File: src/rtl/counter_pkg.sv
// Shared constants for the up/down counter: direction and terminal-mode encodings.
package counter_pkg;

  localparam logic CNT_UP    = 1'b1;
  localparam logic CNT_DOWN  = 1'b0;
  localparam logic MODE_WRAP = 1'b0;
  localparam logic MODE_SAT  = 1'b1;

endpackage : counter_pkg

File: src/rtl/param_updown_counter.sv
// Parameterised up/down counter with runtime modulus, wrap/saturate terminal mode,
// clamped parallel load and a sticky overflow flag.
module param_updown_counter
  import counter_pkg::*;
#(
  parameter int unsigned WIDTH   = 4,
  parameter int unsigned RST_VAL = 0
) (
  input  logic             clk,
  input  logic             rst,
  input  logic             en,
  input  logic             up,
  input  logic             sat,
  input  logic             load,
  input  logic [WIDTH-1:0] load_val,
  input  logic [WIDTH-1:0] max_val,
  output logic [WIDTH-1:0] q,
  output logic             tc,
  output logic             ovf
);

  if (WIDTH < 2 || WIDTH > 32) begin : g_bad_width
    $fatal(1, "param_updown_counter: WIDTH must be in 2..32");
  end

  if (64'(RST_VAL) > ((64'd1 << WIDTH) - 64'd1)) begin : g_bad_rst_val
    $fatal(1, "param_updown_counter: RST_VAL does not fit in WIDTH bits");
  end

  logic [WIDTH-1:0] q_q, q_d;
  logic             ovf_q, ovf_d;
  logic             at_top, at_zero;

  assign at_top  = (q_q >= max_val);
  assign at_zero = (q_q == '0);

  always_comb begin
    q_d   = q_q;
    ovf_d = ovf_q;
    if (load) begin
      q_d   = (load_val > max_val) ? max_val : load_val;
      ovf_d = 1'b0;
    end else if (en) begin
      if (up == CNT_UP) begin
        if (at_top) begin
          q_d   = (sat == MODE_SAT) ? max_val : '0;
          ovf_d = 1'b1;
        end else begin
          q_d = q_q + WIDTH'(1);
        end
      end else begin
        // A count left above a lowered modulus snaps back into range silently.
        if (q_q > max_val) begin
          q_d = max_val;
        end else if (at_zero) begin
          q_d   = (sat == MODE_SAT) ? '0 : max_val;
          ovf_d = 1'b1;
        end else begin
          q_d = q_q - WIDTH'(1);
        end
      end
    end
  end

  always_ff @(posedge clk) begin
    if (!rst) begin
      q_q   <= WIDTH'(RST_VAL);
      ovf_q <= 1'b0;
    end else begin
      q_q   <= q_d;
      ovf_q <= ovf_d;
    end
  end

  assign tc  = en & ~load & (((up == CNT_UP) & at_top) | ((up == CNT_DOWN) & at_zero));
  assign q   = q_q;
  assign ovf = ovf_q;

endmodule : param_updown_counter

File: config.mk
export PLATFORM = asap7
export DESIGN_NAME = param_updown_counter
export DESIGN_NICKNAME = d
export VERILOG_FILES = /design/src/rtl/counter_pkg.sv /design/src/rtl/param_updown_counter.sv
export SDC_FILE = /design/constraint.sdc
export NUM_CORES = 1
export LEC_CHECK = 0
export ABC_AREA = 1
export BUFFER_PORTS_ARGS = -buffer_cell BUFx4_ASAP7_75t_R
export CORE_UTILIZATION = 25
export CORNER = WC
export CTS_BUF_LIST = BUFx8_ASAP7_75t_R
export CTS_CLUSTER_SIZE = 12
export DETAILED_ROUTE_END_ITERATION = 8
export PLACE_DENSITY = 0.42
export RECOVER_POWER = 50
export SLEW_MARGIN = 20
export SYNTH_ARGS = -nofsm -noshare
export SYNTH_HDL_FRONTEND = slang
export SYNTH_SLANG_ARGS = --single-unit
File: constraint.sdc
# times in ps, capacitances in fF
create_clock -name clk -period 320 [get_ports clk]
set_input_delay 48 -clock clk [delete_from_list [all_inputs] [get_ports clk]]
set_output_delay 48 -clock clk [all_outputs]
set_load 5 [all_outputs]
File: asap7_excerpts/config.mk
# Excerpt of asap7/config.mk
# The design's config.mk overrides what is set with ?=.
export DONT_USE_CELLS          = *x1p*_ASAP7* *xp*_ASAP7*
export DONT_USE_CELLS          += SDF* ICG*
export PLACE_DENSITY ?= 0.60
export MIN_ROUTING_LAYER       ?= M2
export MIN_CLK_ROUTING_LAYER   ?= M4
export MAX_ROUTING_LAYER       ?= M7
File: asap7_excerpts/tech.lef
# Excerpt of asap7/lef/asap7_tech_1x_201209.lef
LAYER M2
  TYPE ROUTING ;
  DIRECTION HORIZONTAL ;
  WIDTH 0.018 ;
  PITCH 0.045 0.036 ;
END M2
LAYER M3
  TYPE ROUTING ;
  DIRECTION VERTICAL ;
  PITCH 0.036 ;
  WIDTH 0.018 ;
END M3
LAYER M4
  TYPE ROUTING ;
  DIRECTION HORIZONTAL ;
  PITCH 0.048 ;
  WIDTH 0.024 ;
END M4
LAYER M5
  TYPE ROUTING ;
  DIRECTION VERTICAL ;
  PITCH 0.048 ;
  WIDTH 0.024 ;
END M5
LAYER M6
  TYPE ROUTING ;
  DIRECTION HORIZONTAL ;
  PITCH 0.064 ;
  WIDTH 0.032 ;
END M6
LAYER M7
  TYPE ROUTING ;
  DIRECTION VERTICAL ;
  PITCH 0.064 ;
  WIDTH 0.032 ;
  TYPE ROUTING ;
  DIRECTION VERTICAL ;
END M7
# Excerpt of asap7/lef/asap7sc7p5t_28_R_1x_220121a.lef
SITE asap7sc7p5t
  CLASS CORE ;
  SIZE 0.054 BY 0.270 ;
END asap7sc7p5t
File: asap7_excerpts/setRC.tcl
# Excerpt of asap7/setRC.tcl
# Resistance in kohm and capacitance in fF, per um of wire. Final timing uses extracted values instead.
set_layer_rc -layer M2 -resistance 4.62311E-02 -capacitance 1.84542E-01
set_layer_rc -layer M3 -resistance 3.63251E-02 -capacitance 1.53955E-01
set_layer_rc -layer M4 -resistance 2.03083E-02 -capacitance 1.89434E-01
set_layer_rc -layer M5 -resistance 1.93005E-02 -capacitance 1.71593E-01
set_layer_rc -layer M6 -resistance 1.18619E-02 -capacitance 1.76146E-01
set_layer_rc -layer M7 -resistance 1.25311E-02 -capacitance 1.47030E-01
set_wire_rc -signal -resistance 3.23151E-02 -capacitance 1.73323E-01
set_wire_rc -clock -resistance 5.13971E-02 -capacitance 1.44549E-01
File: asap7_excerpts/cells.lib
/* Parts of the Liberty data used for synthesis and timing (excerpt, values as in the source).
   Cells: for some kinds of gate, the type with the most instances after synthesis. It also covers
   part of the worst setup path after layout. Some of that path's arcs have their delay table, with
   only the index points near the path's slews and loads. Units and nominal conditions, the same in
   each file, are given once. Everything else is left out. */
/* asap7/lib/NLDM/asap7sc7p5t_AO_RVT_SS_nldm_211120.lib.gz */
library (asap7sc7p5t_AO_RVT_SS_nldm_211120) {
  delay_model : table_lookup;
  capacitive_load_unit (1,ff);
  leakage_power_unit : "1pW";
  time_unit : "1ps";
  voltage_unit : "1V";
  nom_temperature : 100;
  nom_voltage : 0.63;
  operating_conditions (PVT_0P63V_100C) {
    process : 1;
    temperature : 100;
    voltage : 0.63;
  }
  lu_table_template (delay_template_7x7_x1) {
    variable_1 : input_net_transition;
    variable_2 : total_output_net_capacitance;
  }
  cell (AO21x1_ASAP7_75t_R) {
    area : 0.08748;
    pin (Y) {
      direction : output;
      function : "(A1 * A2) + (B)";
      max_capacitance : 46.08;
      timing () {
        related_pin : "A1";
        timing_sense : positive_unate;
        timing_type : combinational;
        cell_rise (delay_template_7x7_x1) {
          index_1 ("20, 40, 80");
          index_2 ("1.44, 2.88");
          values ( \
            "33.4025, 43.0214", \
            "37.8214, 47.4855", \
            "44.3527, 54.1674" \
          );
        }
      }
    }
    pin (A1) {
      direction : input;
      capacitance : 0.514506;
    }
    pin (A2) {
      direction : input;
      capacitance : 0.528252;
    }
    pin (B) {
      direction : input;
      capacitance : 0.529141;
    }
  }
  cell (AOI21x1_ASAP7_75t_R) {
    area : 0.11664;
    leakage_power () {
      value : 1808.77;
    }
    pin (Y) {
      direction : output;
      function : "(!A1 * !B) + (!A2 * !B)";
      max_capacitance : 23.04;
      timing () {
        related_pin : "A2";
        timing_sense : negative_unate;
        timing_type : combinational;
        cell_rise (delay_template_7x7_x1) {
          index_1 ("5, 10, 20");
          index_2 ("1.44, 2.88");
          values ( \
            "19.4455, 28.5967", \
            "20.8773, 30.0598", \
            "23.4439, 32.6812" \
          );
        }
      }
    }
    pin (A1) {
      direction : input;
      capacitance : 1.02945;
    }
    pin (A2) {
      direction : input;
      capacitance : 0.885352;
    }
    pin (B) {
      direction : input;
      capacitance : 1.06635;
    }
  }
}
/* asap7/lib/NLDM/asap7sc7p5t_INVBUF_RVT_SS_nldm_220122.lib.gz */
library (asap7sc7p5t_INVBUF_RVT_SS_nldm_211120) {
  lu_table_template (delay_template_7x7_x1) {
    variable_1 : input_net_transition;
    variable_2 : total_output_net_capacitance;
  }
  cell (BUFx6f_ASAP7_75t_R) {
    area : 0.1458;
    pin (Y) {
      direction : output;
      function : "A";
      max_capacitance : 184.32;
      timing () {
        related_pin : "A";
        timing_sense : positive_unate;
        timing_type : combinational;
        cell_fall (delay_template_7x7_x1) {
          index_1 ("20, 40, 80");
          index_2 ("2.88, 5.76, 11.52");
          values ( \
            "28.8082, 32.1925, 37.8381", \
            "35.6888, 39.0962, 44.7122", \
            "45.8207, 49.4843, 55.4354" \
          );
        }
      }
    }
    pin (A) {
      direction : input;
      capacitance : 1.11924;
    }
  }
  cell (INVx1_ASAP7_75t_R) {
    area : 0.04374;
    leakage_power () {
      value : 707.158;
    }
    pin (Y) {
      direction : output;
      function : "!A";
      max_capacitance : 46.08;
      timing () {
        related_pin : "A";
        timing_sense : negative_unate;
        timing_type : combinational;
        cell_fall (delay_template_7x7_x1) {
          index_1 ("20, 40, 80");
          index_2 ("0.72, 1.44");
          values ( \
            "13.3213, 17.2632", \
            "17.9629, 23.5335", \
            "24.2246, 32.2549" \
          );
        }
      }
    }
    pin (A) {
      direction : input;
      capacitance : 0.578766;
    }
  }
}
/* asap7/lib/NLDM/asap7sc7p5t_SEQ_RVT_SS_nldm_220123.lib */
library (asap7sc7p5t_SEQ_RVT_SS_nldm_220123) {
  lu_table_template (delay_template_7x7) {
    variable_1 : input_net_transition;
    variable_2 : total_output_net_capacitance;
  }
  cell (DFFHQNx1_ASAP7_75t_R) {
    area : 0.2916;
    pin (QN) {
      direction : output;
      function : "IQN";
      max_capacitance : 46.08;
      timing () {
        related_pin : "CLK";
        timing_sense : non_unate;
        timing_type : rising_edge;
        cell_rise (delay_template_7x7) {
          index_1 ("10, 20, 40");
          index_2 ("2.88, 5.76");
          values ( \
            "90.8545, 111.962", \
            "94.5251, 115.641", \
            "101.323, 122.435" \
          );
        }
      }
    }
    pin (CLK) {
      direction : input;
      capacitance : 0.446638;
    }
    pin (D) {
      direction : input;
      capacitance : 0.524726;
    }
    ff (IQN,IQNN) {
      clocked_on : "CLK";
      next_state : "!D";
    }
  }
}
/* asap7/lib/NLDM/asap7sc7p5t_SIMPLE_RVT_SS_nldm_211120.lib.gz */
library (asap7sc7p5t_SIMPLE_RVT_SS_nldm_211120) {
  lu_table_template (delay_template_7x7_x1) {
    variable_1 : input_net_transition;
    variable_2 : total_output_net_capacitance;
  }
  cell (NAND2x1_ASAP7_75t_R) {
    area : 0.08748;
    leakage_power () {
      value : 1019.9;
    }
    pin (Y) {
      direction : output;
      function : "(!A) + (!B)";
      max_capacitance : 46.08;
    }
    pin (A) {
      direction : input;
      capacitance : 0.924899;
    }
    pin (B) {
      direction : input;
      capacitance : 0.924444;
    }
  }
  cell (NOR2x1_ASAP7_75t_R) {
    area : 0.08748;
    leakage_power () {
      value : 1352.53;
    }
    pin (Y) {
      direction : output;
      function : "(!A * !B)";
      max_capacitance : 46.08;
      timing () {
        related_pin : "A";
        timing_sense : negative_unate;
        timing_type : combinational;
        cell_fall (delay_template_7x7_x1) {
          index_1 ("40, 80, 160, 320");
          index_2 ("0.72, 1.44");
          values ( \
            "23.6587, 28.3449", \
            "32.5823, 38.8807", \
            "45.3184, 54.0087", \
            "63.9678, 75.7201" \
          );
        }
      }
    }
    pin (A) {
      direction : input;
      capacitance : 0.940205;
    }
    pin (B) {
      direction : input;
      capacitance : 0.955654;
    }
  }
}
# Use of the excerpt's cells after synthesis
# cell_type count total_area_um2
set synth_cells_by_type {}
lappend synth_cells_by_type {AOI21x1 24 2.799}
lappend synth_cells_by_type {INVx1 15 0.656}
lappend synth_cells_by_type {NAND2x1 14 1.225}
lappend synth_cells_by_type {NOR2x1 13 1.137}
lappend synth_cells_by_type {AO21x1 9 0.787}
lappend synth_cells_by_type {DFFHQNx1 5 1.458}
lappend synth_cells_by_type {BUFx6f 4 0.583}
lappend synth_cells_by_type {{other types (18)} 47 5.905}
lappend synth_cells_by_type {{all cells} 131 14.551}

# Worst setup path after layout, arc by arc
# Extracted parasitics: loads include the wires, and delays are computed at the effective capacitance, not at the whole load.
dict set report layout_path_start {
  kind {flip-flop to output port}
  launch_clk_at_ps 57.7
}
# cell_type arc edges wire_delay_in_ps in_slew_ps load_fF arc_delay_ps out_arrival_ps
set layout_path_arcs {}
lappend layout_path_arcs {DFFHQNx1 CLK->QN rise->rise 0.0 14.0 4.49 103.9 161.6}
lappend layout_path_arcs {NOR2x1 A->Y rise->fall 0.6 83.2 1.23 37.5 199.7}
lappend layout_path_arcs {AOI21x1 B->Y fall->rise 0.1 35.9 1.46 29.2 229.0}
lappend layout_path_arcs {INVx1 A->Y rise->fall 0.1 35.7 0.95 18.6 247.8}
lappend layout_path_arcs {AOI21x1 A2->Y fall->rise 0.1 18.8 1.58 24.0 271.8}
lappend layout_path_arcs {AO21x1 A1->Y rise->rise 0.2 33.9 2.58 44.0 316.1}
lappend layout_path_arcs {NOR2x2 B->Y rise->fall 0.2 44.1 1.15 20.4 336.7}
lappend layout_path_arcs {BUFx6f A->Y fall->fall 0.1 21.2 5.25 31.7 368.5}
dict set report layout_path_end {
  arrival_time_ps 369.2
  required_time_ps 272.0
  setup_slack_ps -97.2
}

==> impl_metrics.tcl <==
set metrics [dict create \
    syn_to_final_growth_pct 45.49 \
    core-area_um2 55.11 \
    cts_htree_levels 1 \
    first_iter_violations 33 \
    dp.cells 222 \
    root_buffer "BUFx8" \
    dieHeight_um 9.629 \
    clk_pin_slew_ps 14 \
    dp_hpwl_um 295.3 \
    cap_viol_max_count 0 \
    cts_tree "built" \
    final_util_pct 38.41 \
    clock.fmax_mhz 2397 \
    rsz0062_at_grt "true" \
    relSlewSlack_pct 63.73 \
    reg2regPathDepth 9 \
    drtPass1Iterations 2 \
    synth_commonest_cells "AOI21x1 (24), INVx1 (15), NAND2x1 (14), NOR2x1 (13), OAI21x1 (11)" \
    synth.most_common_cell "AOI21x1" \
    leakage_nw 254.3 \
    nets 195 \
    critPathKind "register to primary output" \
    synth.net_count 145 \
    start_util_pct 26.40 \
    port_buffers 19 \
    cts_buffer_depth 2 \
    tightest_slew_ps 116.1 \
    setup_viol 9 \
    via_per_inst 5.145 \
    cp_max_fo 5 \
    num_antenna_cells 0 \
    ff2ff_setup_slack_ps -74 \
    whs_path_depth 2 \
    fin_ws_ps -97.17 \
    final_hold_viol_count 0 \
    r2r_end "q[2]" \
    fin_crit_sh_pct 130.4 \
    postPlaceCellArea_um2 18.90 \
    period_minus_slack_ps 417.2 \
    ys_types 25 \
    clock-sinks 5 \
    synth_area_um2 14.55 \
    clock_latency_ps 58 \
    grt_pass1_wl_um 575 \
    nFillCells 310 \
    hold_path.class "primary input to register" \
    vias 1204 \
    grt_max_degree 9 \
    cp_data_required_time_ps 272 \
    hold_end "ovf" \
    yosys_warnings 1 \
    synth.top_cell.area_share_pct 19.24 \
    holdWs_ps 33.06 \
    wl_um 337 \
    worstReg2RegStart "q[3]" \
    multi_input_area_um2 11.08 \
    wl_per_cell_um 1.440 \
    arrival_ps 369 \
    synthTopCellsByArea "AOI21x1 (19%), DFFHQNx1 (10%), OAI21x1 (8.8%)" \
    fin_tns_setup_ps -445.8 \
    pin_count 20 \
    gp_congestion 0.5049 \
    drv_slew 0 \
    synth_ff_type "DFFHQNx1" \
    violations "negative setup slack" \
    fin_area_um2 21.17 \
    worstSetupEndpointType "primary output" \
    row_count 27 \
    synth_seq_area_share_pct 10.02 \
    synth_seq_cells 5 \
    final_antenna_net_count 0 \
    finClkSkew_ps 1.066 \
    synth.avg_cell_area_um2 0.1111 \
    route.detailed.drc 0 \
    drive_gt1_share_pct 42.78 \
    die_x_um 9.629 \
    yosys.area.top_type "AOI21x1" \
    final_cells 234 \
    hold_start "load" \
    grt_pass1_vias 1202 \
    critPathLaunchType "register" \
    dieArea_um2 92.72 \
    register_area_um2 1.458 \
    syn_inst 131 \
    cts_buffers 3 \
    power_density_nw_per_um2 5822 \
    ys_async_sr_fraction_pct 0 \
    grt-ovfl-total 0 \
    ir_drop_mv 1.911 \
    grt_util_all_layers_pct 5.005 \
    status "finished, violations left" \
]
## placed cells by master, fill, tap and decap left out, types with 3 or more instances in the layout
master / n
OAI21x1: 11
NOR2x2: 3
BUFx6f: 6
DFFHQNx1: 5
NOR2x1: 11
BUFx4: 15
NAND2x1: 14
AND3x1: 3
BUFx2: 28
BUFx3: 4
INVx1: 15
AOI21x1: 24
BUFx12f: 3
NAND3x1: 5
AO21x1: 9
BUFx8: 3
## flip-flops by register name, indices dropped and copies added, names as in the netlist
name  cells
q         4
ovf       1
## layer usage
layer  up-vias  wire (um)  GRT usage [%]
M4          10         20         0.9062
M2         645        148          11.84
M7           -          0              0
M6           0          0              0
M1         518          -              -
M3          31        155          9.547
M5           0         13          2.034
## worst max-delay path, stage by stage (launching register included)
cell and delay (ps):
DFFHQNx1 104, NOR2x1 38, AOI21x1 29, INVx1 19, AOI21x1 24, AO21x1 44, NOR2x2 20, BUFx6f 32
## how the worst max path moves through the flow
stage          startpoint    to  slack [ps]  depth (start not counted)
2_1_floorplan        q[3]  q[1]         -49                          8
5_1_grt              q[1]    tc        -118                          7
3_5_place_dp         q[3]  q[2]         -74                          7
6_report             q[1]    tc         -97                          7
3_3_place_gp         q[1]  q[2]         -71                          9
4_1_cts              q[3]    tc        -105                          6
## kinds of logic after synthesis
logic type	synth area share (%)
XOR/XNOR	6.814
flip-flops	10.02
AND/OR/NAND/NOR	29.46
buffers and inverters	15.53
AO/OA/AOI/OAI	38.18
## what timing repair did
action	4_1_cts	5_1_grt
gates resized for setup	20	9
setup endpoints to repair	10	10
setup buffers	6	4
hold buffers	0	0
gates cloned	0	0
pin swaps	10	5
## power by group
part | switching (mW) | internal (mW)
combinational | 0.0377 | 0.0347
clock | 0.00704 | 0.0252
sequential | 0.00193 | 0.0165
total | 0.0466 | 0.0764
## through the flow
stage	power (mW)	worst slack (ps)
after floorplan	0.06828	-49.08
after global placement	0.08239	-70.84
after detailed placement	0.08236	-73.78
after CTS	0.1218	-105.3
after global routing	0.1286	-117.6
final	0.1232	-97.17
## layout make-up
type                    count  share of cell area, %
inverters                  18                  4.270
multi-input cells          97                  52.34
clock inverters             1                 0.2066
well taps                  54                  7.438
flip-flops and latches      5                  6.887
clock buffers               3                  2.479
repair buffers             56                  26.38
Note: power is estimated with default switching activity, not from simulation.
